This run uses the ASAP7 PDK with modified .lib files. The gates' delay, capacitance and power values were changed, so the results differ from those of the original ASAP7. The other PDK files (.lef, .gds, wire RC) are unchanged.

[src/rtl/regfile_wb_pkg.sv]
// Shared types for the register-file write-back queue: entry layout and address width.
// Pure declarations; no timing or flow control.
package regfile_wb_pkg;

    localparam int REG_ADDR_WIDTH = 5;
    localparam int DATA_WIDTH     = 64;

    typedef struct packed {
        logic [REG_ADDR_WIDTH-1:0] addr;
        logic [DATA_WIDTH-1:0]     data;
    } wb_entry_t;

endpackage

[src/rtl/regfile_wb_queue_fwd.sv]
// Forwarding lookup over pending entries; combinational. The youngest matching entry wins.
// Has no flow control: it only observes the queue and never stalls it.
module regfile_wb_fwd
    import regfile_wb_pkg::*;
#(
    parameter int DEPTH         = 8,
    parameter bit ZERO_REG_ZERO = 1'b1,
    localparam int IDX_W        = $clog2(DEPTH)
) (
    input  wb_entry_t                 entries_i [DEPTH],
    input  logic [DEPTH-1:0]          age_vld_i,
    input  logic [IDX_W-1:0]          age_idx_i [DEPTH],
    input  logic [REG_ADDR_WIDTH-1:0] raddr_i,
    output logic                      hit_o,
    output logic [DATA_WIDTH-1:0]     data_o
);

    wb_entry_t w_ent;
    logic      w_lookup_ok;

    assign w_lookup_ok = !(ZERO_REG_ZERO && (raddr_i == '0));

    // Walk oldest to youngest so a later match overwrites an earlier one.
    always_comb begin
        hit_o  = 1'b0;
        data_o = '0;
        w_ent  = '0;
        for (int k = 0; k < DEPTH; k++) begin
            w_ent = entries_i[age_idx_i[k]];
            if (w_lookup_ok && age_vld_i[k] && (w_ent.addr == raddr_i)) begin
                hit_o  = 1'b1;
                data_o = w_ent.data;
            end
        end
    end

endmodule

[src/rtl/regfile_wb_queue.sv]
// Buffers committed results and drains up to NR_WRITE_PORTS oldest entries per cycle to the register file; 1-cycle min latency.
// Backpressure: in_ready_o drops when full, from registered state only; drains free space the following cycle.
module regfile_wb_queue
    import regfile_wb_pkg::*;
#(
    parameter int DATA_WIDTH     = regfile_wb_pkg::DATA_WIDTH,
    parameter int NR_WRITE_PORTS = 2,
    parameter int NR_READ_PORTS  = 2,
    parameter int DEPTH          = 8,
    parameter bit ZERO_REG_ZERO  = 1'b1,
    localparam int IDX_W         = $clog2(DEPTH),
    localparam int PTR_W         = IDX_W + 1
) (
    input  logic                                         clk_i,
    input  logic                                         rst_ni,
    input  logic                                         in_valid_i,
    output logic                                         in_ready_o,
    input  logic [REG_ADDR_WIDTH-1:0]                    in_addr_i,
    input  logic [DATA_WIDTH-1:0]                        in_data_i,
    input  logic                                         drain_en_i,
    output logic [NR_WRITE_PORTS-1:0][REG_ADDR_WIDTH-1:0] waddr_o,
    output logic [NR_WRITE_PORTS-1:0][DATA_WIDTH-1:0]     wdata_o,
    output logic [NR_WRITE_PORTS-1:0]                    we_o,
    input  logic [NR_READ_PORTS-1:0][REG_ADDR_WIDTH-1:0]  raddr_i,
    output logic [NR_READ_PORTS-1:0]                     fwd_hit_o,
    output logic [NR_READ_PORTS-1:0][DATA_WIDTH-1:0]      fwd_data_o,
    output logic [PTR_W-1:0]                             count_o,
    output logic                                         empty_o,
    output logic                                         full_o
);

    wb_entry_t        r_mem [DEPTH];
    logic [PTR_W-1:0] r_wptr;
    logic [PTR_W-1:0] r_rptr;

    logic [PTR_W-1:0] w_count;
    logic             w_full;
    logic             w_enq;
    logic             w_store;
    logic [PTR_W-1:0] w_n_avail;
    logic [PTR_W-1:0] w_n_pop;
    logic [IDX_W-1:0] w_age_idx [DEPTH];
    logic [DEPTH-1:0] w_age_vld;

    assign w_count = r_wptr - r_rptr;
    assign w_full  = (r_wptr[IDX_W] != r_rptr[IDX_W]) &&
                     (r_wptr[IDX_W-1:0] == r_rptr[IDX_W-1:0]);

    assign count_o    = w_count;
    assign empty_o    = (w_count == '0);
    assign full_o     = w_full;
    assign in_ready_o = !w_full;

    // x0 writes still complete the handshake but are dropped here.
    assign w_enq   = in_valid_i && in_ready_o;
    assign w_store = w_enq && !(ZERO_REG_ZERO && (in_addr_i == '0));

    assign w_n_avail = (w_count > PTR_W'(NR_WRITE_PORTS)) ? PTR_W'(NR_WRITE_PORTS) : w_count;
    assign w_n_pop   = drain_en_i ? w_n_avail : '0;

    always_comb begin
        for (int k = 0; k < DEPTH; k++) begin
            w_age_idx[k] = r_rptr[IDX_W-1:0] + IDX_W'(k);
            w_age_vld[k] = (PTR_W'(k) < w_count);
        end
    end

    // Port 0 carries the oldest entry so higher-port-wins keeps program order.
    for (genvar p = 0; p < NR_WRITE_PORTS; p++) begin : g_wport
        logic w_has;
        assign w_has      = (PTR_W'(p) < w_n_avail);
        assign waddr_o[p] = w_has ? r_mem[w_age_idx[p]].addr : '0;
        assign wdata_o[p] = w_has ? r_mem[w_age_idx[p]].data : '0;
        assign we_o[p]    = w_has && drain_en_i;
    end

    for (genvar r = 0; r < NR_READ_PORTS; r++) begin : g_fwd
        regfile_wb_fwd #(
            .DEPTH         (DEPTH),
            .ZERO_REG_ZERO (ZERO_REG_ZERO)
        ) u_fwd (
            .entries_i (r_mem),
            .age_vld_i (w_age_vld),
            .age_idx_i (w_age_idx),
            .raddr_i   (raddr_i[r]),
            .hit_o     (fwd_hit_o[r]),
            .data_o    (fwd_data_o[r])
        );
    end

    always_ff @(posedge clk_i or negedge rst_ni) begin
        if (!rst_ni) begin
            r_wptr <= '0;
            r_rptr <= '0;
            for (int i = 0; i < DEPTH; i++) begin
                r_mem[i] <= '0;
            end
        end else begin
            if (w_store) begin
                r_mem[r_wptr[IDX_W-1:0]] <= '{addr: in_addr_i, data: in_data_i};
                r_wptr                   <= r_wptr + PTR_W'(1);
            end
            r_rptr <= r_rptr + w_n_pop;
        end
    end

endmodule

[config.mk]
export PLATFORM = asap7
export DESIGN_NAME = regfile_wb_queue
export DESIGN_NICKNAME = d
export VERILOG_FILES = /design/src/rtl/regfile_wb_pkg.sv /design/src/rtl/regfile_wb_queue_fwd.sv /design/src/rtl/regfile_wb_queue.sv
export SDC_FILE = /design/constraint.sdc
export NUM_CORES = 2
export LEC_CHECK = 0
export BUFFER_PORTS_ARGS = -buffer_cell BUFx2_ASAP7_75t_R
export CORE_MARGIN = 1
export CORE_UTILIZATION = 35
export CORNER = TC
export CTS_CLUSTER_SIZE = 12
export DETAILED_ROUTE_END_ITERATION = 16
export GPL_TIMING_DRIVEN = 1
export HOLD_SLACK_MARGIN = 5.0
export SLEW_MARGIN = 10
export SYNTH_ARGS = -nofsm -noshare
export SYNTH_HDL_FRONTEND = slang
export SYNTH_HIERARCHICAL = 1
export SYNTH_MINIMUM_KEEP_SIZE = 0
export SYNTH_SLANG_ARGS = --single-unit
export TC_NLDM_LIB_FILES = /design/modified/asap7sc7p5t_AO_RVT_TT_nldm_211120.lib /design/modified/asap7sc7p5t_INVBUF_RVT_TT_nldm_220122.lib /design/modified/asap7sc7p5t_OA_RVT_TT_nldm_211120.lib /design/modified/asap7sc7p5t_SIMPLE_RVT_TT_nldm_211120.lib /design/modified/asap7sc7p5t_SEQ_RVT_TT_nldm_220123.lib
[constraint.sdc]
# times in ps, capacitances in fF
create_clock -name clk_i -period 1023 [get_ports clk_i]
set_input_delay 51.15 -clock clk_i [delete_from_list [all_inputs] [get_ports clk_i]]
set_output_delay 51.15 -clock clk_i [all_outputs]
set_load 10 [all_outputs]
[asap7_excerpts/config.mk]
# Some lines of asap7/config.mk
# The design's config.mk overrides what is set with ?=.
export DONT_USE_CELLS          = *x1p*_ASAP7* *xp*_ASAP7*
export DONT_USE_CELLS          += SDF* ICG*
export MIN_ROUTING_LAYER       ?= M2
export MIN_CLK_ROUTING_LAYER   ?= M4
export MAX_ROUTING_LAYER       ?= M7
[asap7_excerpts/tech.lef]
# Some lines of asap7/lef/asap7_tech_1x_201209.lef
LAYER M1
  TYPE ROUTING ;
  DIRECTION VERTICAL ;
  PITCH 0.036 ;
  WIDTH 0.018 ;
END M1
LAYER M2
  TYPE ROUTING ;
  DIRECTION HORIZONTAL ;
  WIDTH 0.018 ;
  PITCH 0.045 0.036 ;
END M2
LAYER M3
  TYPE ROUTING ;
  DIRECTION VERTICAL ;
  PITCH 0.036 ;
  WIDTH 0.018 ;
END M3
LAYER M4
  TYPE ROUTING ;
  DIRECTION HORIZONTAL ;
  PITCH 0.048 ;
  WIDTH 0.024 ;
END M4
LAYER M5
  TYPE ROUTING ;
  DIRECTION VERTICAL ;
  PITCH 0.048 ;
  WIDTH 0.024 ;
END M5
LAYER M6
  TYPE ROUTING ;
  DIRECTION HORIZONTAL ;
  PITCH 0.064 ;
  WIDTH 0.032 ;
END M6
LAYER M7
  TYPE ROUTING ;
  DIRECTION VERTICAL ;
  PITCH 0.064 ;
  WIDTH 0.032 ;
  TYPE ROUTING ;
  DIRECTION VERTICAL ;
END M7
# Some lines of asap7/lef/asap7sc7p5t_28_R_1x_220121a.lef
SITE asap7sc7p5t
  CLASS CORE ;
  SIZE 0.054 BY 0.270 ;
END asap7sc7p5t
[asap7_excerpts/setRC.tcl]
# Some lines of asap7/setRC.tcl
# Resistance in kohm and capacitance in fF, per um of wire. Final timing uses extracted values instead.
set_layer_rc -layer M2 -resistance 4.62311E-02 -capacitance 1.84542E-01
set_layer_rc -layer M3 -resistance 3.63251E-02 -capacitance 1.53955E-01
set_layer_rc -layer M4 -resistance 2.03083E-02 -capacitance 1.89434E-01
set_layer_rc -layer M5 -resistance 1.93005E-02 -capacitance 1.71593E-01
set_layer_rc -layer M6 -resistance 1.18619E-02 -capacitance 1.76146E-01
set_layer_rc -layer M7 -resistance 1.25311E-02 -capacitance 1.47030E-01
set_wire_rc -signal -resistance 3.23151E-02 -capacitance 1.73323E-01
set_wire_rc -clock -resistance 5.13971E-02 -capacitance 1.44549E-01
[asap7_excerpts/modified/cells.lib]
/* Modified .lib (not the original ASAP7 values) */
/* An excerpt, not the whole library; the values are the modified ones that the flow read. Cells:
   for some kinds of gate, the type with the most instances after synthesis. It also covers part of
   the worst setup path after synthesis. Some of that path's arcs have their delay table, with only
   the index points near the path's slews and loads. Of an arc's conditions, only those that set its
   delay on the path are kept. The other tables are samples, cut to their first index points. Units
   and nominal conditions, the same in each file, are given once. Everything else is left out. */
/* /design/modified/asap7sc7p5t_AO_RVT_TT_nldm_211120.lib (modified) */
library (asap7sc7p5t_AO_RVT_TT_nldm_211120) {
  delay_model : table_lookup;
  capacitive_load_unit (1,ff);
  leakage_power_unit : "1pW";
  time_unit : "1ps";
  voltage_unit : "1V";
  nom_voltage : 0.7;
  lu_table_template (delay_template_7x7_x1) {
    variable_1 : input_net_transition;
    variable_2 : total_output_net_capacitance;
  }
  cell (AO21x1_ASAP7_75t_R) {
    area : 0.08748;
    leakage_power () {
      value : 175.933;
    }
    pin (Y) {
      direction : output;
      function : "(A1 * A2) + (B)";
      timing () {
        related_pin : "A1";
        timing_sense : positive_unate;
        timing_type : combinational;
        cell_rise (delay_template_7x7_x1) {
          index_1 ("5, 10");
          index_2 ("0.72, 1.44");
          values ( \
            "13.2945, 15.9039", \
            "14.1779, 16.786" \
          );
        }
      }
    }
    pin (A1) {
      direction : input;
      capacitance : 0.728393;
    }
    pin (A2) {
      direction : input;
      capacitance : 0.746726;
    }
    pin (B) {
      direction : input;
      capacitance : 0.747665;
    }
  }
}
/* /design/modified/asap7sc7p5t_INVBUF_RVT_TT_nldm_220122.lib (modified) */
library (asap7sc7p5t_INVBUF_RVT_TT_nldm_211120) {
  lu_table_template (delay_template_7x7_x1) {
    variable_1 : input_net_transition;
    variable_2 : total_output_net_capacitance;
  }
  cell (BUFx2_ASAP7_75t_R) {
    area : 0.0729;
    leakage_power () {
      value : 166.44;
    }
    pin (Y) {
      direction : output;
      function : "A";
      timing () {
        related_pin : "A";
        timing_sense : positive_unate;
        timing_type : combinational;
        cell_rise (delay_template_7x7_x1) {
          index_1 ("10, 20, 40");
          index_2 ("5.76, 11.52, 23.04, 46.08");
          values ( \
            "25.8266, 36.2984, 57.0736, 98.5776", \
            "28.6969, 39.1663, 59.9844, 101.489", \
            "33.7818, 44.296, 65.0606, 106.55" \
          );
        }
      }
    }
    pin (A) {
      direction : input;
      capacitance : 0.614421;
    }
  }
  cell (INVx1_ASAP7_75t_R) {
    area : 0.04374;
    leakage_power () {
      value : 113.573;
    }
    pin (Y) {
      direction : output;
      function : "!A";
    }
    pin (A) {
      direction : input;
      capacitance : 0.799707;
    }
  }
  cell (INVx2_ASAP7_75t_R) {
    area : 0.05832;
    pin (Y) {
      direction : output;
      function : "!A";
      timing () {
        related_pin : "A";
        timing_sense : negative_unate;
        timing_type : combinational;
        cell_rise (delay_template_7x7_x1) {
          index_1 ("5, 10, 20, 40");
          index_2 ("2.88, 5.76");
          values ( \
            "9.22645, 14.9006", \
            "10.9637, 16.602", \
            "14.5228, 20.3649", \
            "19.6818, 27.255" \
          );
        }
      }
    }
    pin (A) {
      direction : input;
      capacitance : 1.53872;
    }
  }
}
/* /design/modified/asap7sc7p5t_OA_RVT_TT_nldm_211120.lib (modified) */
library (asap7sc7p5t_OA_RVT_TT_nldm_211120) {
  lu_table_template (delay_template_7x7_x1) {
    variable_1 : input_net_transition;
    variable_2 : total_output_net_capacitance;
  }
  power_lut_template (power_template_7x7_x1) {
    variable_1 : input_transition_time;
    variable_2 : total_output_net_capacitance;
  }
  cell (OA211x2_ASAP7_75t_R) {
    area : 0.11664;
    leakage_power () {
      value : 320.061;
    }
    pin (Y) {
      direction : output;
      function : "(A1 * B * C) + (A2 * B * C)";
      timing () {
        related_pin : "B";
        timing_sense : positive_unate;
        timing_type : combinational;
        when : "(A1 * A2 * C)";
        cell_fall (delay_template_7x7_x1) {
          index_1 ("10, 20");
          index_2 ("1.44, 2.88");
          values ( \
            "33.1519, 36.7903", \
            "36.1222, 39.7431" \
          );
        }
      }
      internal_power () {
        related_pin : "C";
        when : "(!A1 * A2 * B)";
        rise_power (power_template_7x7_x1) {
          index_1 ("5, 10, 20");
          index_2 ("1.44, 2.88, 5.76");
          values ( \
            "0.122242, 0.126257, 0.131388", \
            "0.120962, 0.125068, 0.13055", \
            "0.12005, 0.123841, 0.128994" \
          );
        }
      }
    }
    pin (A1) {
      direction : input;
      capacitance : 0.561306;
    }
    pin (A2) {
      direction : input;
      capacitance : 0.594444;
    }
    pin (B) {
      direction : input;
      capacitance : 0.452884;
    }
    pin (C) {
      direction : input;
      capacitance : 0.465122;
    }
  }
}
/* /design/modified/asap7sc7p5t_SIMPLE_RVT_TT_nldm_211120.lib (modified) */
library (asap7sc7p5t_SIMPLE_RVT_TT_nldm_211120) {
  lu_table_template (delay_template_7x7_x1) {
    variable_1 : input_net_transition;
    variable_2 : total_output_net_capacitance;
  }
  power_lut_template (power_template_7x7_x1) {
    variable_1 : input_transition_time;
    variable_2 : total_output_net_capacitance;
  }
  cell (AND2x2_ASAP7_75t_R) {
    area : 0.08748;
    leakage_power () {
      value : 280.1;
    }
    pin (Y) {
      direction : output;
      function : "(A * B)";
    }
    pin (A) {
      direction : input;
      capacitance : 0.68149;
    }
    pin (B) {
      direction : input;
      capacitance : 0.742114;
    }
  }
  cell (AND3x1_ASAP7_75t_R) {
    area : 0.08748;
    pin (Y) {
      direction : output;
      function : "(A * B * C)";
      timing () {
        related_pin : "A";
        timing_sense : positive_unate;
        timing_type : combinational;
        cell_fall (delay_template_7x7_x1) {
          index_1 ("10, 20, 40, 80");
          index_2 ("1.44, 2.88");
          values ( \
            "14.6304, 18.5289", \
            "17.3017, 21.2159", \
            "21.0678, 25.0828", \
            "26.2071, 30.3143" \
          );
        }
      }
    }
    pin (A) {
      direction : input;
      capacitance : 0.831555;
    }
    pin (B) {
      direction : input;
      capacitance : 0.779751;
    }
    pin (C) {
      direction : input;
      capacitance : 0.778729;
    }
  }
  cell (FAx1_ASAP7_75t_R) {
    area : 0.20412;
    leakage_power () {
      value : 339.502;
    }
    pin (CON) {
      direction : output;
      function : "(!A * !B) + (!A * !CI) + (!B * !CI)";
    }
    pin (SN) {
      direction : output;
      function : "(A * B * !CI) + (A * !B * CI) + (!A * B * CI) + (!A * !B * !CI)";
      timing () {
        related_pin : "B";
        timing_sense : non_unate;
        timing_type : combinational;
        cell_fall (delay_template_7x7_x1) {
          index_1 ("20, 40, 80");
          index_2 ("5.76, 11.52, 23.04");
          values ( \
            "99.1296, 176.94, 331.672", \
            "103.383, 181.052, 336.224", \
            "113.136, 190.679, 345.778" \
          );
        }
      }
    }
    pin (A) {
      direction : input;
      capacitance : 2.26543;
    }
    pin (B) {
      direction : input;
      capacitance : 2.47592;
    }
    pin (CI) {
      direction : input;
      capacitance : 1.85313;
    }
  }
  cell (NAND2x1_ASAP7_75t_R) {
    area : 0.08748;
    leakage_power () {
      value : 176.997;
    }
    pin (Y) {
      direction : output;
      function : "(!A) + (!B)";
      timing () {
        related_pin : "A";
        timing_sense : negative_unate;
        timing_type : combinational;
        cell_rise (delay_template_7x7_x1) {
          index_1 ("5, 10, 20");
          index_2 ("0.72, 1.44");
          values ( \
            "7.1602, 9.2055", \
            "8.34382, 10.4563", \
            "10.868, 12.9406" \
          );
        }
      }
      internal_power () {
        related_pin : "B";
        rise_power (power_template_7x7_x1) {
          index_1 ("5, 10, 20");
          index_2 ("0.72, 1.44, 2.88");
          values ( \
            "0.168689, 0.175399, 0.180834", \
            "0.162052, 0.16731, 0.173391", \
            "0.155487, 0.159488, 0.165547" \
          );
        }
      }
    }
    pin (A) {
      direction : input;
      capacitance : 1.36645;
    }
    pin (B) {
      direction : input;
      capacitance : 1.36666;
    }
  }
  cell (NOR2x1_ASAP7_75t_R) {
    area : 0.08748;
    leakage_power () {
      value : 114.888;
    }
    pin (Y) {
      direction : output;
      function : "(!A * !B)";
      timing () {
        related_pin : "A";
        timing_sense : negative_unate;
        timing_type : combinational;
        cell_rise (delay_template_7x7_x1) {
          index_1 ("5, 10");
          index_2 ("0.72, 1.44");
          values ( \
            "7.69181, 10.017", \
            "8.93795, 11.2815" \
          );
        }
      }
    }
    pin (A) {
      direction : input;
      capacitance : 1.15156;
    }
    pin (B) {
      direction : input;
      capacitance : 1.16976;
    }
  }
  cell (OR3x1_ASAP7_75t_R) {
    area : 0.08748;
    leakage_power () {
      value : 120.52;
    }
    pin (Y) {
      direction : output;
      function : "(A) + (B) + (C)";
    }
    pin (A) {
      direction : input;
      capacitance : 0.68615;
    }
    pin (B) {
      direction : input;
      capacitance : 0.641552;
    }
    pin (C) {
      direction : input;
      capacitance : 0.641884;
    }
  }
  cell (OR4x1_ASAP7_75t_R) {
    area : 0.10206;
    pin (Y) {
      direction : output;
      function : "(A) + (B) + (C) + (D)";
      timing () {
        related_pin : "D";
        timing_sense : positive_unate;
        timing_type : combinational;
        cell_fall (delay_template_7x7_x1) {
          index_1 ("10, 20");
          index_2 ("0.72, 1.44, 2.88, 5.76, 11.52");
          values ( \
            "40.3225, 44.6648, 51.7245, 63.5505, 84.6359", \
            "42.3174, 46.6821, 53.7411, 65.5595, 86.6486" \
          );
        }
      }
    }
    pin (A) {
      direction : input;
      capacitance : 0.691563;
    }
    pin (B) {
      direction : input;
      capacitance : 0.640152;
    }
    pin (C) {
      direction : input;
      capacitance : 0.635421;
    }
    pin (D) {
      direction : input;
      capacitance : 0.657989;
    }
  }
  cell (TIEHIx1_ASAP7_75t_R) {
    area : 0.04374;
    leakage_power () {
      value : 1.02589;
    }
    pin (H) {
      direction : output;
      function : "1";
    }
  }
  cell (XNOR2x2_ASAP7_75t_R) {
    area : 0.16038;
    leakage_power () {
      value : 539.304;
    }
    pin (Y) {
      direction : output;
      function : "(A * B) + (!A * !B)";
      timing () {
        related_pin : "A";
        timing_sense : positive_unate;
        timing_type : combinational;
        when : "B";
        cell_rise (delay_template_7x7_x1) {
          index_1 ("5, 10, 20");
          index_2 ("1.44, 2.88");
          values ( \
            "25.6957, 30.0322", \
            "27.0505, 31.3865", \
            "29.6885, 34.0101" \
          );
        }
      }
    }
    pin (A) {
      direction : input;
      capacitance : 1.31308;
    }
    pin (B) {
      direction : input;
      capacitance : 1.26947;
    }
  }
}
/* /design/modified/asap7sc7p5t_SEQ_RVT_TT_nldm_220123.lib (modified) */
library (asap7sc7p5t_SEQ_RVT_TT_nldm_220123) {
  lu_table_template (delay_template_7x7) {
    variable_1 : input_net_transition;
    variable_2 : total_output_net_capacitance;
  }
  power_lut_template (passive_power_template_7x1) {
    variable_1 : input_transition_time;
  }
  cell (DFFASRHQNx1_ASAP7_75t_R) {
    area : 0.37908;
    leakage_power () {
      value : 533.827;
    }
    pin (QN) {
      direction : output;
      function : "IQN";
      timing () {
        related_pin : "CLK";
        timing_sense : non_unate;
        timing_type : rising_edge;
        cell_fall (delay_template_7x7) {
          index_1 ("5, 10");
          index_2 ("5.76, 11.52");
          values ( \
            "75.0001, 95.1018", \
            "76.6083, 96.7144" \
          );
        }
      }
    }
    pin (CLK) {
      direction : input;
      capacitance : 0.523076;
      internal_power () {
        when : "(!D * !RESETN * !SETN * !QN)";
        rise_power (passive_power_template_7x1) {
          index_1 ("5, 10, 20");
          values ( \
            "0.162879, 0.161106, 0.158129" \
          );
        }
      }
    }
    pin (D) {
      direction : input;
      capacitance : 0.634697;
    }
    pin (RESETN) {
      direction : input;
      capacitance : 0.835963;
    }
    pin (SETN) {
      direction : input;
      capacitance : 1.21978;
    }
    ff (IQN,IQNN) {
      clear : "!SETN";
      clocked_on : "CLK";
      next_state : "!D";
      preset : "!RESETN";
    }
  }
}
The following results are with the modified .lib, not the original.
Word level (Yosys, flattened, before mapping)
Cells that the tools add are included.
- register bits after elaboration: 560
- ROM bits: 0
- bits of input ports: 83
- output and inout port bits: 277
- logic and storage cells: 187
- latch bits: 0
- memories: 0
- RAM bits: 0
- equality and inequality tests: 18
- multiply operators: 0
- shift operators: 0
- reductions and logical operators: 46
- multiplexer cells: 65
- bitwise logic cells: 9
- magnitude comparators: 21
- add/subtract/negate cells: 10
- div/mod/pow operators: 0
- operators by type and width (kind ; count):
    binary-select mux 69 bit (select 3 bit) ; 8
    two-way mux 69 bit ; 17
    two-way mux 64 bit ; 18
    bitwise mux 552 bit ; 1
    demux 69 bit (select 3 bit) ; 1
    equality test 5 bit ; 16
    logical AND 1 bit ; 38
    >= comparator 4 bit (second input constant) ; 9
    NOT 3 -> 4 bit ; 9
    < comparator 1 x 4 -> 1 bit (first input constant) ; 4
    < comparator 3 x 4 -> 1 bit (first input constant) ; 4
    two-way mux 1 bit ; 16
    zero test 5 bit ; 3
    adder 3 bit (second input constant) ; 4
    two-way mux 5 bit ; 2
    < comparator 2 x 4 -> 1 bit (first input constant) ; 2
    two-way mux 4 bit ; 2
    adder 3 x 2 -> 3 bit (second input constant) ; 2
    adder 4 x 1 -> 4 bit (second input constant) ; 1
    adder 4 bit ; 1
    > comparator 4 x 2 -> 1 bit (second input constant) ; 1
    zero test 1 bit ; 4
    zero test 4 bit ; 1
    < comparator 4 x 1 -> 1 bit (second input constant) ; 1
    4 further kinds ; 4

Logic depth before layout (Yosys ltp)
- depth in word-level cells: 14
- mapped depth: 21
- mapped depth without buffers: 12

Modules after synthesis
The synthesis kept the hierarchy.
- by module, submodules not included (module ; seq. area each (um^2) ; area each (um^2) ; cells each ; times used):
    regfile_wb_fwd ; 0.000 ; 814.803 ; 8578 ; 2
    regfile_wb_queue ; 212.285 ; 514.689 ; 4076 ; 1

Worst setup path before layout
Ideal clock, no wire load.
- path type: register -> output
- start: register r_rptr[1]
- end: output fwd_hit_o[0]
- required time: 971.8 ps
- arrival: 737.1 ps
- cell stages (with the launch flop): 13
- slack: 234.8 ps
- path buffers: 5
- cells stage by stage: DFFASRHQNx1 -> BUFx3 -> INVx2 -> BUFx2 -> BUFx2 -> FAx1 -> OR3x2 -> BUFx3 -> OA211x2 -> BUFx2 -> AND3x1 -> OR4x1 -> OR4x1
- elaborated cells between the ends (all ways): 80
- those cells by class: add/sub: 8; order compare: 8; eq/ne: 8; mux: 32; bitwise: 8; reduce/logical: 16
- RTL lines (item ; RTL line ; RTL):
    start, declared ; regfile_wb_queue.sv:34 ; logic [PTR_W-1:0] r_rptr;
    start signal, assigned ; regfile_wb_queue.sv:103 ; r_rptr <= r_rptr + w_n_pop;
    subtractor 4 bit ; regfile_wb_queue.sv:45 ; assign w_count = r_wptr - r_rptr;
    net count_o[1] ; regfile_wb_queue.sv:27 ; output logic [PTR_W-1:0] count_o,
    < comparator 1 x 4 -> 1 bit ; regfile_wb_queue.sv:64 ; w_age_vld[k] = (PTR_W'(k) < w_count);
    net w_age_vld[1] ; regfile_wb_queue.sv:43 ; logic [DEPTH-1:0] w_age_vld;
    logical AND 1 bit (2 in series) ; regfile_wb_queue_fwd.sv:30 ; if (w_lookup_ok && age_vld_i[k] && (w_ent.addr == raddr_i)) begin
    two-way mux 1 bit (7 in series) ; regfile_wb_queue_fwd.sv:30 ;
    end, declared ; regfile_wb_queue.sv:25 ; output logic [NR_READ_PORTS-1:0] fwd_hit_o,
The timed path passes the listed nets, and every way through them passes these cells. The select of a mux whose other input is x is not followed.

Use of the excerpt's cells after synthesis
- cells by type (cell ; count ; area (um^2)):
    NAND2x1 ; 5463 ; 477.903
    OA211x2 ; 4814 ; 561.505
    BUFx2 ; 2727 ; 198.798
    OR3x1 ; 2257 ; 197.442
    INVx1 ; 1487 ; 65.041
    AO21x1 ; 993 ; 86.868
    NOR2x1 ; 563 ; 49.251
    DFFASRHQNx1 ; 560 ; 212.285
    AND2x2 ; 330 ; 28.868
    AND3x1 ; 36 ; 3.149
    XNOR2x2 ; 27 ; 4.330
    OR4x1 ; 19 ; 1.939
    INVx2 ; 4 ; 0.233
    FAx1 ; 2 ; 0.408
    TIEHIx1 ; 1 ; 0.044
    other types (29) ; 1949 ; 256.229
    all cells ; 21232 ; 2144.295

Worst setup path after synthesis, arc by arc
Ideal clock, no wire load.
- path type: register -> output
- launch clock arrival: 0.0 ps
- arcs (cell ; timing arc ; transitions ; input transition (ps) ; fanout ; output load (fF) ; arc delay (ps) ; output arrival (ps)):
    DFFASRHQNx1 ; CLK -> QN ; rise -> fall ; 0.0 ; 6 ; 7.20 ; 78.4 ; 78.4
    BUFx3 ; A -> Y ; fall -> fall ; 60.7 ; 5 ; 5.42 ; 35.1 ; 113.5
    INVx2 ; A -> Y ; fall -> rise ; 16.8 ; 8 ; 4.75 ; 17.1 ; 130.7
    BUFx2 ; A -> Y ; rise -> rise ; 23.4 ; 10 ; 7.07 ; 32.0 ; 162.6
    BUFx2 ; A -> Y ; rise -> rise ; 31.6 ; 18 ; 13.95 ; 46.5 ; 209.1
    FAx1 ; B -> SN ; rise -> fall ; 58.7 ; 5 ; 12.75 ; 202.1 ; 411.2
    OR3x2 ; A -> Y ; fall -> fall ; 171.4 ; 9 ; 5.32 ; 84.4 ; 495.6
    BUFx3 ; A -> Y ; fall -> fall ; 33.8 ; 11 ; 6.19 ; 29.9 ; 525.5
    OA211x2 ; B -> Y ; fall -> fall ; 17.2 ; 2 ; 2.40 ; 37.7 ; 563.3
    BUFx2 ; A -> Y ; fall -> fall ; 17.0 ; 10 ; 7.03 ; 30.1 ; 593.4
    AND3x1 ; A -> Y ; fall -> fall ; 25.3 ; 3 ; 2.86 ; 22.2 ; 615.6
    OR4x1 ; D -> Y ; fall -> fall ; 17.8 ; 1 ; 0.66 ; 41.5 ; 657.1
    OR4x1 ; D -> Y ; fall -> fall ; 14.7 ; 1 ; 10.00 ; 80.0 ; 737.1
- arrival: 737.1 ps
- required time: 971.9 ps
- slack: 234.8 ps

The following results are with the modified .lib, not the original.
==> flow_summary.ini <==
[critical_path]
cp.required_ps = 972
path_max_fanout = 170
reg2reg_from = r_rptr[0]$_DFF_PN0_
worstSetupPathType = reg -> out
cp.arrival_ps = 1003
worstSetupStartpointType = register
crit_path_start = r_rptr[0]$_DFF_PN0_
cp-end-kind = primary output

[drt]
drt-initial-drc-count = 7123
wl_per_cell_um = 4.02
drtPass1Iterations = 7
dr_wl_m3_mm = 39.4
ant_nets = 0
wl_m2_mm = 24.8
drc = 0
wl_m4_mm = 16.7
routed_wl_mm = 84.6
vias = 213000
vias_per_cell = 10.1

[global_routing]
grt_pass1_vias = 167000
grt_max_degree = 171
grt_usage = 0.147
grt_pass1_wl_mm = 114
overflow = 0

[cells_and_area]
drive_gt1_frac = 0.356
multi_input_area_um2 = 1640
regArea_um2 = 212
antenna_cells = 0
fill_cells = 30200
fin_nets = 20100
syn2layout_area_growth_pct = -1.47

[timing]
rsz0062_at_grt = false
slew_headroom = -0.189
fin_ws_ps = -31.4
setup_viol = 11
finalCritPeriodShare = 1.03
worst_slew_pin_slew_ps = 381
whs_ps = 17.7
fmax_ghz = 0.948
final_hold_viol_count = 0
period_needed_ps = 1054
slew_viol_final = 280
finClkSkew_ps = 18.8

[place]
post-place-ws_ps = 40.1
portBuffers = 359
hpwl_mm = 53.9
gp_congestion = 0.624

[floorplanning]
start_util = 0.351
ios = 360
core_um2 = 6110
die_x_um = 80.3
die-area_um2 = 6440
num_rows = 289
die_h_um = 80.3

[yosys]
synth-async-reset-ratio = 1.00
synth_comb_area_leader = compound AO/OA/AOI/OAI gates
yosys_warnings = 34
synth_area_leaders = OA211x2 (26%), NAND2x1 (22%), DFFASRHQNx1 (9.9%), BUFx2 (9.3%), OR3x1 (9.2%)
syn-cell-area_um2 = 2140
yosysUniqueCellTypes = 44
synth_fa_ha_area_frac = 0.000190
synth_flop_cell = DFFASRHQNx1
synthSimpleGateAreaFrac = 0.374
synth-xor-area-share = 0.00239
netlist_instances = 21200
yosysTopAreaCell = OA211x2
netlist_top_cells_count = NAND2x1 (5463), OA211x2 (4814), BUFx2 (2727)
synth_most_common_cell = NAND2x1
synth_top_cell_area_share = 0.262
avgSynthCellArea_um2 = 0.101
synth_compound_area_frac = 0.389
synth-seq-area-share = 0.0990
ys_ff_latch = 560

[run_status]
outcome = complete, but fails checks
violations = max-slew violations, negative setup slack

[clock_tree]
clkSinkCount = 560
htreeDepth = 2
clk_pin_slew_worst_paths_ps = 14
cts_tree = built
clk_latency_ps = 109
ctsLongestPathBuffers = 3
cts_buffers = 53
cts_root_buf = BUFx16f

[min_path]
hold_path_class = in -> reg
hold_start = in_data_i[3]

[flow_run]
drv_cap = 0
cells by family after synthesis:
family	after synthesis
flip-flops	560
AND/OR/NAND/NOR	9089
AO/OA/AOI/OAI	7118
XOR/XNOR	32
buffers and inverters	4430
other	1
adder cells (fa/ha/maj)	2
registers in the layout, summed over array words and instances (netlist names):
signal  count
r_mem     552
r_wptr      4
r_rptr      4
stage by stage:
step                      std cells   util  instance area (µm²)  setup TNS, ps
after floorplan               21800      -                 2170              0
after global placement        20700  0.336                 2050              0
after detailed placement      20700  0.336                 2050              0
after CTS                     21000  0.343                 2090              0
after global routing          21000  0.346                 2110              0
final                         21000  0.346                 2110           -139
repair_timing:
item	in CTS	in global routing
gates cloned	1	0
endpoints found under the setup margin	73	37
hold buffers	270	0
hold endpoints to repair	636	0
setup buffers	3	0
pin swaps	0	0
worst max-delay path: stages, from the launching register on:
cell	delay, ps
DFFASRHQNx1	89
BUFx10	60
BUFx3	87
BUFx10	65
BUFx24	56
BUFx6f	56
OA211x2	87
OR3x1	36
NAND2x1	15
AND4x1	28
AO211x2	20
AO21x1	17
AO211x2	32
BUFx2	40
layer usage:
| metal | GRT usage | part of all wire | vias up |
|---|---|---|---|
| M7 | 0.00167 | 0.0016 | - |
| M6 | 0.00202 | 0.0027 | 29 |
| M5 | 0.0348 | 0.040 | 151 |
| M4 | 0.0736 | 0.20 | 2367 |
| M3 | 0.291 | 0.47 | 23200 |
| M2 | 0.318 | 0.29 | 115000 |
| M1 | - | - | 71700 |
placed cells by master (no fill, tap or decap), drive strengths merged:
master | Yosys | final
NAND2 | 5463 | 5463
OA211 | 4814 | 4814
OR3 | 2258 | 2258
INV | 1493 | 1495
BUF | 2937 | 1170
AO21 | 993 | 993
NOR2 | 563 | 563
DFFASRHQN | 560 | 560
TIEHI | 1 | 560
AOI21 | 422 | 422
AND2 | 333 | 333
OA21 | 277 | 277
AND4 | 261 | 261
AO211 | 257 | 257
OAI21 | 140 | 140
OR2 | 133 | 133
AO22 | 126 | 126
AO222 | 40 | 40
AND3 | 36 | 36
XNOR2 | 27 | 27
AOI211 | 26 | 26
OR4 | 19 | 19
NOR3 | 11 | 11
OA22 | 8 | 8
AO33 | 6 | 6
NAND3 | 6 | 6
OR5 | 6 | 6
XOR2 | 5 | 5
AO221 | 5 | 5
CKINVDC | 0 | 3
FA | 2 | 2
OA31 | 2 | 2
AO31 | 2 | 2
worst paths after layout:
check	depth (start not counted)	end	slack, ps
setup / recovery	13	fwd_data_o[54]	-31
hold / removal	4	r_mem[210]$_DFFE_PN0P_	18
setup reg to reg	12	r_mem[543]$_DFFE_PN0P_	354
hold reg to reg	2	r_mem[345]$_DFFE_PN0P_	69
max in group asynchronous	7	r_mem[107]$_DFFE_PN0P_	789
min in group asynchronous	5	r_mem[281]$_DFFE_PN0P_	22
cell type report:
type,count,share of cell area
inverters,1493,0.0320
repair buffers,1113,0.0536
clock buffers,57,0.0113
clock inverters,4,0.000462
tie cells,560,0.0116
multi-input cells,16200,0.777
repair inverters,1,0.0000414
well taps,1014,0.0140
flip-flops and latches,560,0.100
Power is left out: the tool's default activity adds up to more than one toggle a clock period on the data nets, which glitch-free logic cannot reach.
